==> src/rtl/reg_dest_scoreboard.sv <==
// Destination-register scoreboard for multi-cycle writebacks (FPU, mult/div).
// Stalls issue on RAW/WAW hazards against pending writes or when the outstanding limit is hit.
module reg_dest_scoreboard #(
  parameter int unsigned MAX_OUT = 8,
  parameter int unsigned CNT_W   = 4
) (
  input  logic             clock,
  input  logic             reset,
  input  logic             issue_valid,
  input  logic [4:0]       issue_rs,
  input  logic [4:0]       issue_rt,
  input  logic [4:0]       issue_rd,
  input  logic             issue_wr,
  input  logic             wb_valid,
  input  logic [4:0]       wb_rd,
  input  logic             flush,
  output logic             stall,
  output logic             issue_accept,
  output logic [31:0]      busy_vec,
  output logic [CNT_W-1:0] outstanding,
  output logic             wb_err
);

  logic [31:0]      r_busy;
  logic [CNT_W-1:0] r_cnt;
  logic             r_wb_err;

  logic             w_raw;
  logic             w_waw;
  logic             w_full;
  logic             w_set;
  logic             w_clr;
  logic             w_err;
  logic [31:0]      w_busy_nxt;
  logic [CNT_W-1:0] w_cnt_nxt;
  logic             w_err_nxt;

  // Bit 0 of r_busy is never set, so register 0 can never contribute a hazard.
  assign w_raw  = r_busy[issue_rs] | r_busy[issue_rt];
  assign w_waw  = issue_wr & r_busy[issue_rd];
  assign w_full = issue_wr & (issue_rd != 5'd0) & (r_cnt == CNT_W'(MAX_OUT));

  assign stall        = issue_valid & (w_raw | w_waw | w_full);
  assign issue_accept = issue_valid & ~stall;

  assign w_set = issue_accept & issue_wr & (issue_rd != 5'd0);
  assign w_clr = wb_valid & (wb_rd != 5'd0) & r_busy[wb_rd];
  assign w_err = wb_valid & (wb_rd != 5'd0) & ~r_busy[wb_rd];

  always_comb begin
    w_busy_nxt = r_busy;
    w_cnt_nxt  = r_cnt;
    w_err_nxt  = r_wb_err;
    if (flush) begin
      w_busy_nxt = '0;
      w_cnt_nxt  = '0;
    end else begin
      if (w_set) w_busy_nxt[issue_rd] = 1'b1;
      if (w_clr) w_busy_nxt[wb_rd] = 1'b0;
      if (w_set && !w_clr) begin
        w_cnt_nxt = r_cnt + CNT_W'(1);
      end else if (!w_set && w_clr) begin
        w_cnt_nxt = r_cnt - CNT_W'(1);
      end
      if (w_err) w_err_nxt = 1'b1;
    end
  end

  always_ff @(posedge clock) begin
    if (reset) begin
      r_busy   <= '0;
      r_cnt    <= '0;
      r_wb_err <= 1'b0;
    end else begin
      r_busy   <= w_busy_nxt;
      r_cnt    <= w_cnt_nxt;
      r_wb_err <= w_err_nxt;
    end
  end

  assign busy_vec    = r_busy;
  assign outstanding = r_cnt;
  assign wb_err      = r_wb_err;

  a_cnt_matches_busy: assert property (@(posedge clock) disable iff (reset)
    outstanding == CNT_W'($countones(busy_vec)));

endmodule

==> config.mk <==
export PLATFORM = asap7
export DESIGN_NAME = reg_dest_scoreboard
export DESIGN_NICKNAME = d
export VERILOG_FILES = /design/src/rtl/reg_dest_scoreboard.sv
export SDC_FILE = /design/constraint.sdc
export NUM_CORES = 1
export LEC_CHECK = 0
export BUFFER_PORTS_ARGS = -buffer_cell BUFx4_ASAP7_75t_R
export CAP_MARGIN = 20
export CORE_ASPECT_RATIO = 0.8
export CORE_UTILIZATION = 35
export CORNER = TC
export CTS_CLUSTER_SIZE = 14
export DETAILED_ROUTE_END_ITERATION = 16
export GPL_TIMING_DRIVEN = 1
export PLACE_DENSITY_LB_ADDON = 0.08
export SYNTH_ARGS = -nofsm -noshare
export SYNTH_HDL_FRONTEND = slang
export SYNTH_SLANG_ARGS = --single-unit
==> constraint.sdc <==
# times in ps, capacitances in fF
create_clock -name clock -period 505 [get_ports clock]
set_input_delay 101 -clock clock [delete_from_list [all_inputs] [get_ports clock]]
set_output_delay 101 -clock clock [all_outputs]
set_load 10 [all_outputs]
==> impl_metrics.json, run 1 <==
{
  "detail_route.wl_per_cell_um": 2.56,
  "power_report.internal_total_uw": 135,
  "yosys_warnings": 1,
  "async_flop_share": 0,
  "num_io_pins": 65,
  "synthesis.nets": 474,
  "cts_hold_buffers": 0,
  "grt-ovfl-total": 0,
  "post_synth_most_frequent_cells": "82 x OA211x2, 62 x INVx1, 54 x NAND2x1, 36 x DFFHQNx1, 32 x OR3x1",
  "pre_cts_ws_ps": -1.72,
  "synthFlopType": "DFFHQNx1",
  "crit_arrival_ps": 392,
  "port_buffers": 63,
  "postSynthAreaPerCell_um2": 0.110,
  "report.power.total_uw": 201,
  "clock.fmax_mhz": 2030,
  "power.density_cell_area_mw_per_mm2": 3420,
  "syn-cell-area_um2": 49.2,
  "drive_above_1_share": 0.439,
  "cts_buffer_depth": 2,
  "die_height_um": 12.6,
  "wirelength_um": 1530,
  "detailed_placement_wirelength_estimate_um": 1170,
  "place.detailed.instances": 575,
  "rsz0062_at_grt": "no",
  "critPathKind": "primary input to output port",
  "worst-slew-pin-transition_ps": 186,
  "number_of_cells_on_the_worst_reg_to_reg_path": 11,
  "die_area_um2": 192,
  "num-fill-cells": 745,
  "ys_seq_area_frac": 0.213,
  "vias_in_the_first_global_route": 4042,
  "pin_count_of_the_biggest_net_entering_global_routing": 37,
  "antenna_cells": 0,
  "crit_path_max_fanout": 13,
  "hold_path.class": "register to register",
  "die_width_um": 15.3,
  "first_iter_violations": 137,
  "flop_pwr_share": 0.428,
  "synth_top_area_share": 0.213,
  "grt_first_pass_wirelength_um": 2260,
  "groute.usage.overall": 0.0944,
  "final.min_clock_period_ps": 493,
  "setup_tns_ps": 0,
  "slew_headroom": 0.417,
  "clock-root-buffer": "BUFx4",
  "detailroute.via_count": 4582,
  "insertion_delay_ps": 57,
  "final.period_utilization": 0.975,
  "synth_largest_area_cell": "DFFHQNx1",
  "detail-route-antenna-nets": 0,
  "placementRows": 38,
  "dominant_cell_by_count_in_the_synthesized_netlist": "OA211x2",
  "pwr-share-comb": 0.298,
  "timing_max_transition_violations_final": 0,
  "max_cap_viol": 0,
  "drc": 0,
  "power.net_switching_uw": 65.0,
  "clock-sinks": 36,
  "clock_tree_from_tritoncts": "done",
  "worst_ep_required_time_ps": 404,
  "synth_cell_type_count": 34,
  "ff2ff_setup_slack_ps": 65,
  "start_util": 0.363,
  "clock_tree.htree_level_count": 2,
  "run_status": "finished clean",
  "holdPathEnd": "wb_err",
  "hold_path_startpoint": "wb_err",
  "firstDrtPassIters": 4,
  "reg2reg_from": "busy_vec[16]",
  "gp_routability_congestion": 0.598,
  "ys_seq_elements": 36,
  "hold-path-cell-count": 1,
  "cts_made_buffers": 5,
  "area.growth.synth_to_final_pct": 19.2,
  "hold_violations_final": 0,
  "startpoint_type": "primary input",
  "final_core_utilization": 0.432,
  "worst_r2r_endpoint": "outstanding[3]",
  "static-leakage-power_uw": 0.0614,
  "netlist_instances": 447,
  "avgViaCountPerCell": 7.70,
  "finalWorstSetupSlack_ps": 12.4,
  "netSwitchingFraction": 0.324,
  "nNetsFinal": 545,
  "synth_top_cells_by_area": "DFFHQNx1 21%, OA211x2 19%, NAND2x1 9.6%",
  "worst_clock_skew_ps": 2.97,
  "maximum_vdd_ir_drop_mv": 1.59,
  "coreArea_um2": 136,
  "share_clk_of_total_power": 0.274,
  "clk_transition_reported_paths_ps": 22,
  "timing.critical_path.to_type": "output port",
  "finalSetupViolCount": 0,
  "finish.cell_count_without_fillers": 595
}
==> how the worst max path moves through the flow <==
stage | depth (start not counted) | endpoint | from
5_1_grt | 10 | stall | issue_rs[1]
3_5_place_dp | 11 | outstanding[3] | issue_rd[1]
4_1_cts | 9 | stall | busy_vec[19]
2_1_floorplan | 15 | outstanding[2] | issue_rs[2]
6_report | 10 | stall | issue_rs[1]
3_3_place_gp | 11 | outstanding[3] | issue_rd[1]
==> state kept, by name, indices dropped and copies added, names as in the netlist <==
| name | count |
|---|---|
| outstanding | 4 |
| wb_err | 1 |
| busy_vec | 31 |
==> worst max-delay path, stage by stage <==
cell	delay, ps
BUFx4	31
NOR2x1	14
AO21x1	24
AO222x2	43
OR4x1	38
OA211x2	39
OR2x2	24
AO21x1	26
AND2x2	22
BUFx4f	25
==> routing by layer <==
| metal | GRT usage | vias up | part of all wire | wire (um) |
|---|---|---|---|---|
| M2 | 0.233 | 2506 | 0.42 | 641 |
| M7 | 0 | - | 0 | 0 |
| M1 | - | 1723 | - | - |
| M3 | 0.178 | 299 | 0.46 | 704 |
| M5 | 0.0163 | 0 | 0.022 | 33 |
| M6 | 0 | 0 | 0 | 0 |
| M4 | 0.0343 | 54 | 0.096 | 147 |
==> through the flow <==
stage	instance area, um2	hold slack (ps)
finish	58.7	51.8
global route	58.7	56.1
CTS	57.7	52.5
detailed placement	56.8	52.6
global placement	56.8	51.9
floorplan	49.2	50.0
==> cells in the final DEF (no fill, tap or decap), drive strengths merged <==
cell,Yosys,routed
AND2,11,11
AND3,12,12
AND4,5,5
AO21,21,21
AO22,1,1
AO221,3,3
AO222,4,4
AO32,2,2
AOI21,1,1
AOI221,5,5
BUF,37,109
DFFHQN,36,36
FA,1,1
INV,62,62
NAND2,54,54
NAND3,2,2
NOR2,27,27
OA21,10,10
OA211,82,82
OA22,1,1
OAI21,23,23
OAI22,2,2
OR2,3,3
OR3,32,32
OR4,6,6
OR5,1,1
TIELO,1,1
XNOR2,1,1
XOR2,1,1
==> area by class of cell <==
cell class	count	area, um2	share of cell area
Tap cell	76	2.22	0.0378
Inverter	62	2.71	0.0462
Clock buffer	8	0.773	0.0132
Timing Repair Buffer	101	9.94	0.169
Multi-Input combinational cell	311	32.5	0.553
Tie cell	1	0.0437	0.000745
Sequential cell	36	10.6	0.180
==> cells by family after synthesis <==
family	Yosys count	synth area share
flops	36	0.213
buf+inv	99	0.127
other cells	1	0.000888
xor+xnor	2	0.00651
compound gates	155	0.370
fa+ha+maj	1	0.00415
simple gates	153	0.279
==> repair_timing <==
action | 4_1_cts | 5_1_grt
resized for setup | 0 | 5
setup endpoints to repair | 1 | 1
setup buffers | 1 | 11
==> power by group through the flow <==
stage	Combinational (uW)	Clock [uW]	Sequential (uW)
5_1_grt	62.2	57.3	85.8
3_3_place_gp	58.9	0	89.4
6_report	59.9	55.0	85.8
2_1_floorplan	46.4	0	89.3
4_1_cts	59.2	54.8	85.8
3_5_place_dp	59.0	0	89.4
No activity file was read; power rests on OpenSTA's default activity.
==> run 2, diff against run 1 <==
--- a/config.mk
+++ b/config.mk
@@ -5,6 +5,7 @@
 export SDC_FILE = /design/constraint.sdc
 export NUM_CORES = 1
 export LEC_CHECK = 0
+export ABC_AREA = 1
 export BUFFER_PORTS_ARGS = -buffer_cell BUFx4_ASAP7_75t_R
 export CAP_MARGIN = 20
 export CORE_ASPECT_RATIO = 0.8
==> run 2 against run 1 <==
Against the previous run:
- synthesized cell count increased by 18%
- clock skew increased by 0.11 ps
- area after synthesis increased by 18%
- critical path type unchanged
- largest cell class unchanged
- largest power group unchanged
- highest routed layer unchanged
==> impl_metrics.json, run 2 <==
{
  "run_status": "finished clean",
  "number_of_cells_on_the_worst_reg_to_reg_path": 15,
  "synth_top_cells_by_area": "DFFHQNx1 18%, OAI21x1 18%, AOI21x1 15%",
  "share_clk_of_total_power": 0.283,
  "yosys_warnings": 1,
  "clk_transition_reported_paths_ps": 23,
  "worst_clock_skew_ps": 3.08,
  "detailed_placement_wirelength_estimate_um": 1330,
  "most_common_library_cell_in_the_layout_ignoring_fill_and_taps": "OAI21x1",
  "detailroute.via_count": 4791,
  "crit_arrival_ps": 379,
  "static-leakage-power_uw": 0.0595,
  "synthesis.nets": 554,
  "num_io_pins": 65,
  "cts_hold_buffers": 0,
  "groute.usage.overall": 0.0952,
  "reg2reg_from": "busy_vec[3]",
  "max_cap_viol": 0,
  "hold-path-cell-count": 1,
  "clock-sinks": 36,
  "timing_max_transition_violations_final": 0,
  "timing.critical_path.cells": "BUFx4, INVx1, NOR2x1, OAI21x1, AOI21x1, OAI21x1, AOI21x1, NOR2x1, NAND2x1, NOR3x2, BUFx4",
  "avgViaCountPerCell": 7.22,
  "holdPathEnd": "wb_err",
  "timing.critical_path.to_type": "output port",
  "ff2ff_setup_slack_ps": 91,
  "worst_r2r_endpoint": "outstanding[2]",
  "hold_violations_final": 0,
  "area.growth.synth_to_final_pct": 13.5,
  "slowest_stage": "INVx1",
  "report.power.total_uw": 202,
  "synth_top_area_share": 0.181,
  "slew_headroom": 0.462,
  "synth_cell_type_count": 30,
  "finalSetupViolCount": 0,
  "postPlaceCellArea_um2": 65.0,
  "syn-cell-area_um2": 58.0,
  "pwr-share-comb": 0.294,
  "dominant_cell_by_count_in_the_synthesized_netlist": "OAI21x1",
  "async_flop_share": 0,
  "final_cell_mix": "88 x OAI21x1, 79 x NOR2x1, 75 x AOI21x1",
  "postCtsResizedCells": 0,
  "synthFlopType": "DFFHQNx1",
  "placementRows": 42,
  "power.net_switching_uw": 71.5,
  "final_core_utilization": 0.405,
  "final.hold.worst_slack_ps": 53.8,
  "detail_route.wl_per_cell_um": 2.58,
  "num-fill-cells": 860,
  "clock.fmax_mhz": 2080,
  "postSynthAreaPerCell_um2": 0.110,
  "fin_area_um2": 65.8,
  "post_synth_most_frequent_cells": "88 x OAI21x1, 79 x NOR2x1, 75 x AOI21x1, 70 x INVx1, 38 x OR3x1",
  "clock_tree.htree_level_count": 2,
  "clock_tree_from_tritoncts": "done",
  "grt-ovfl-total": 0,
  "pin_count_of_the_biggest_net_entering_global_routing": 37,
  "drive_above_1_share": 0.202,
  "rsz0062_at_grt": "no",
  "cts_buffer_depth": 2,
  "crit_path_max_fanout": 11,
  "wirelength_um": 1710,
  "startpoint_type": "primary input",
  "hold_path_startpoint": "wb_err",
  "ys_seq_elements": 36,
  "hold_path.class": "register to register",
  "final.min_clock_period_ps": 480,
  "die_height_um": 13.5,
  "detail-route-antenna-nets": 0,
  "insertion_delay_ps": 56,
  "netSwitchingFraction": 0.353,
  "start_util": 0.357,
  "gp_routability_congestion": 0.595,
  "die_width_um": 16.4,
  "crit_path_max_cell_delay_ps": 55,
  "drc": 0,
  "postCtsSetupBuffers": 0,
  "worst-slew-pin-transition_ps": 172,
  "setup_tns_ps": 0,
  "vias_in_the_first_global_route": 4504,
  "final.period_utilization": 0.950,
  "ys_seq_area_frac": 0.181,
  "power_report.internal_total_uw": 131,
  "die_area_um2": 221,
  "coreArea_um2": 162,
  "grt_first_pass_wirelength_um": 2570,
  "first_iter_violations": 68,
  "synth_largest_area_cell": "DFFHQNx1",
  "maximum_vdd_ir_drop_mv": 1.01,
  "nNetsFinal": 607,
  "firstDrtPassIters": 3,
  "clock-root-buffer": "BUFx4",
  "port_buffers": 63,
  "netlist_instances": 527,
  "critPathKind": "primary input to output port",
  "max_ffs_per_register": 31,
  "cts_made_buffers": 5,
  "power.density_cell_area_mw_per_mm2": 3080,
  "flop_pwr_share": 0.423,
  "antenna_cells": 0,
  "worst_ep_required_time_ps": 404
}
run 2: cell count changes after synthesis, sizes merged, moves of 7 or more:
| cell | before | now |
|---|---|---|
| OA211 | 82 | 0 |
| AOI21 | 1 | 75 |
| OAI21 | 23 | 88 |
| NOR2 | 27 | 81 |
| AO21 | 21 | 2 |
| INV | 62 | 80 |
| NAND2 | 54 | 37 |
| AO22 | 1 | 14 |
| AND2 | 11 | 4 |
run 2: worst max path at each step:
stage / depth (start not counted) / end / startpoint
after floorplan: 17 / outstanding[2] / issue_rt[1]
after global placement: 16 / outstanding[2] / issue_rt[0]
after detailed placement: 16 / outstanding[2] / issue_rt[0]
after CTS: 11 / issue_accept / issue_rt[0]
after global routing: 11 / issue_accept / issue_rt[0]
final: 11 / issue_accept / issue_rt[0]
run 2: area by class of cell:
class,count,area (um2),share of cell area
clock buffers,7,0.787,0.0120
inverters,80,3.82,0.0581
multi-input cells,379,40.4,0.614
flip-flops and latches,36,10.5,0.160
well taps,84,2.45,0.0372
tie cells,1,0.0437,0.000665
repair buffers,77,7.77,0.118
run 2: worst max-delay path, delay by kind of cell:
family | cells | cell delay (ps)
and+or+nand+nor | 4 | 83
AOI/OAI and AO/OA | 4 | 70
buffers and inverters | 3 | 120
run 2: logic make-up after synthesis:
kind of cell,count (synthesis),share of synthesized area
compound gates,193,0.390
fa+ha+maj,1,0.00352
buf+inv,111,0.121
flops,36,0.181
other cells,1,0.000755
simple gates,185,0.303
run 2: per-stage QoR:
step	cells	setup slack, ps
2_1_floorplan	527	19.2
3_3_place_gp	657	11.5
3_5_place_dp	657	3.05
4_1_cts	664	25.0
5_1_grt	664	11.6
6_report	664	25.1
run 2: routing by layer:
metal / routed length (um) / part of all wire / vias up / track usage
M1: - / - / 1843 / -
M2: 758 / 0.44 / 2673 / 0.241
M3: 802 / 0.47 / 246 / 0.187
M4: 123 / 0.072 / 29 / 0.0170
M5: 28 / 0.016 / 0 / 0.0145
M6: 0 / 0 / 0 / 0
M7: 0 / 0 / - / 0
run 2: power groups by stage:
stage	Clock (uW)	Combinational (uW)	Sequential, uW
2_1_floorplan	0	47.2	89.1
3_3_place_gp	0	59.2	89.3
3_5_place_dp	0	59.4	89.3
4_1_cts	57.8	59.5	85.7
5_1_grt	60.3	62.3	85.7
6_report	57.3	59.5	85.7
==> run 3, diff against run 2 <==
==> constraint.sdc (replaced) <==
# times in ps, capacitances in fF
create_clock -name clock -period 420 [get_ports clock]
set_input_delay 84 -clock clock [delete_from_list [all_inputs] [get_ports clock]]
set_output_delay 84 -clock clock [all_outputs]
set_load 10 [all_outputs]
==> run 3 against run 2 <==
Against the previous run:
- routed wire length shrank 1.5%
- sequential share of layout area shrank 1.3 points
- via count grew 5.5%
- largest power group unchanged
- die area is the same
- critical path type unchanged
- critical path depth grew 1
- register-to-register slack lost 69 ps
==> impl_metrics.json, run 3 (synthesis results as in run 2) <==
{
  "die_width_um": 16.4,
  "detailed_placement_wirelength_estimate_um": 1390,
  "die_area_um2": 221,
  "setup_tns_ps": 0,
  "cts_made_buffers": 5,
  "crit_path_max_fanout": 6,
  "clock_tree_from_tritoncts": "done",
  "crit_path_max_cell_delay_ps": 35,
  "rsz0062_at_grt": "yes",
  "start_util": 0.357,
  "final.min_clock_period_ps": 413,
  "max_ffs_per_register": 31,
  "clock-root-buffer": "BUFx4",
  "grt_first_pass_wirelength_um": 2570,
  "crit_arrival_ps": 329,
  "report.power.total_uw": 257,
  "worst_clock_skew_ps": 2.78,
  "gp_routability_congestion": 0.591,
  "vias_in_the_first_global_route": 4567,
  "slew_headroom": 0.464,
  "static-leakage-power_uw": 0.0728,
  "maximum_vdd_ir_drop_mv": 1.50,
  "placementRows": 42,
  "final_core_utilization": 0.453,
  "worst-slew-pin-transition_ps": 172,
  "drive_above_1_share": 0.328,
  "number_of_cells_on_the_worst_reg_to_reg_path": 15,
  "drc": 0,
  "timing_max_transition_violations_final": 0,
  "pin_count_of_the_biggest_net_entering_global_routing": 37,
  "antenna_cells": 0,
  "clock.fmax_mhz": 2420,
  "wirelength_um": 1690,
  "final.period_utilization": 0.984,
  "cts_buffer_depth": 2,
  "port_buffers": 63,
  "clock-sinks": 36,
  "detail-route-antenna-nets": 0,
  "die_height_um": 13.5,
  "power.density_cell_area_mw_per_mm2": 3500,
  "avgViaCountPerCell": 6.87,
  "detailroute.via_count": 5054,
  "final_cell_mix": "88 x OAI21x1, 79 x NOR2x1, 75 x AOI21x1",
  "hold-path-cell-count": 2,
  "final.hold.worst_slack_ps": 41.9,
  "finalSetupViolCount": 0,
  "startpoint_type": "primary input",
  "slowest_stage": "BUFx4",
  "first_iter_violations": 130,
  "coreArea_um2": 162,
  "hold_path.class": "primary input to register",
  "number_of_logic_stages_on_the_critical_path_including_buffering": 12,
  "groute.usage.overall": 0.0944,
  "timing.critical_path.cells": "BUFx4, BUFx6f, NOR2x1, OAI21x1, AOI21x1, BUFx3, NOR2x1, NAND2x1, NOR3x1, OAI21x1, NOR3x2, BUFx6f",
  "detail_route.wl_per_cell_um": 2.29,
  "max_cap_viol": 0,
  "insertion_delay_ps": 56,
  "firstDrtPassIters": 4,
  "timing.critical_path.to_type": "output port",
  "timing.critical_path.buf_inv": 4,
  "clock_tree.htree_level_count": 2,
  "critPathKind": "primary input to output port",
  "cts_hold_buffers": 0,
  "area.growth.synth_to_final_pct": 26.9,
  "worst_ep_required_time_ps": 336,
  "clk_transition_reported_paths_ps": 22,
  "nNetsFinal": 678,
  "num_io_pins": 65,
  "most_common_library_cell_in_the_layout_ignoring_fill_and_taps": "OAI21x1",
  "hold_violations_final": 0,
  "run_status": "finished clean",
  "cpLargestDelayFamily": "buffers and inverters",
  "grt-ovfl-total": 0
}
run 3: layout make-up:
class	count	area, um2
Fill cell	902	88.7
Tap cell	84	2.45
Tie cell	1	0.0437
Clock buffer	8	0.773
Multi-Input combinational cell	379	40.5
Sequential cell	36	10.8
Timing Repair Buffer	148	14.9
Inverter	80	4.17
run 3: per-layer routing:
layer / GRT usage / routed length [um] / up-vias
M1: - / - / 1986
M2: 0.250 / 762 / 2747
M3: 0.168 / 738 / 285
M4: 0.0246 / 151 / 36
M5: 0.0177 / 35 / 0
M6: 0 / 0 / 0
M7: 0 / 0 / -
run 3: power breakdown:
| part | switching (uW) | total (uW) | internal, uW |
|---|---|---|---|
| sequential | 0.921 | 103 | 102 |
| combinational | 53.8 | 88.2 | 34.3 |
| clock | 35.8 | 66.4 | 30.6 |
run 3: final timing paths:
check / start / end / slack (ps)
max: issue_rd[0] / issue_accept / 7
min: reset / wb_err / 42
max reg2reg: busy_vec[11] / outstanding[2] / 22
min reg2reg: wb_err / wb_err / 53
run 3: timing repair:
action,4_1_cts,5_1_grt
setup endpoints to repair,2,2
setup buffers,5,8
pin swaps,1,9
gates resized for setup,10,23
gates cloned,0,1
run 3: stage by stage:
| step | instances | setup WS [ps] | instance area, um2 |
|---|---|---|---|
| 3_3_place_gp | 715 | -32.3 | 71.0 |
| 5_1_grt | 736 | -3.78 | 73.6 |
| 6_report | 736 | 6.54 | 73.6 |
| 4_1_cts | 728 | 0.104 | 72.5 |
| 2_1_floorplan | 527 | -45.7 | 58.5 |
| 3_5_place_dp | 715 | -40.7 | 71.0 |
run 3: worst register-to-register path, stage by stage, from the launching register on:
cell and delay, ps:
DFFHQNx1 80, AOI21x1 26, OAI21x1 20, AOI21x1 17, OAI21x1 12, AOI21x1 17, NOR2x1 18, NAND3x1 23
NOR3x1 27, NAND2x1 22, INVx1 16, FAx1 40, BUFx3 33, OAI21x1 13, AOI21x1 15, NOR3x1 16
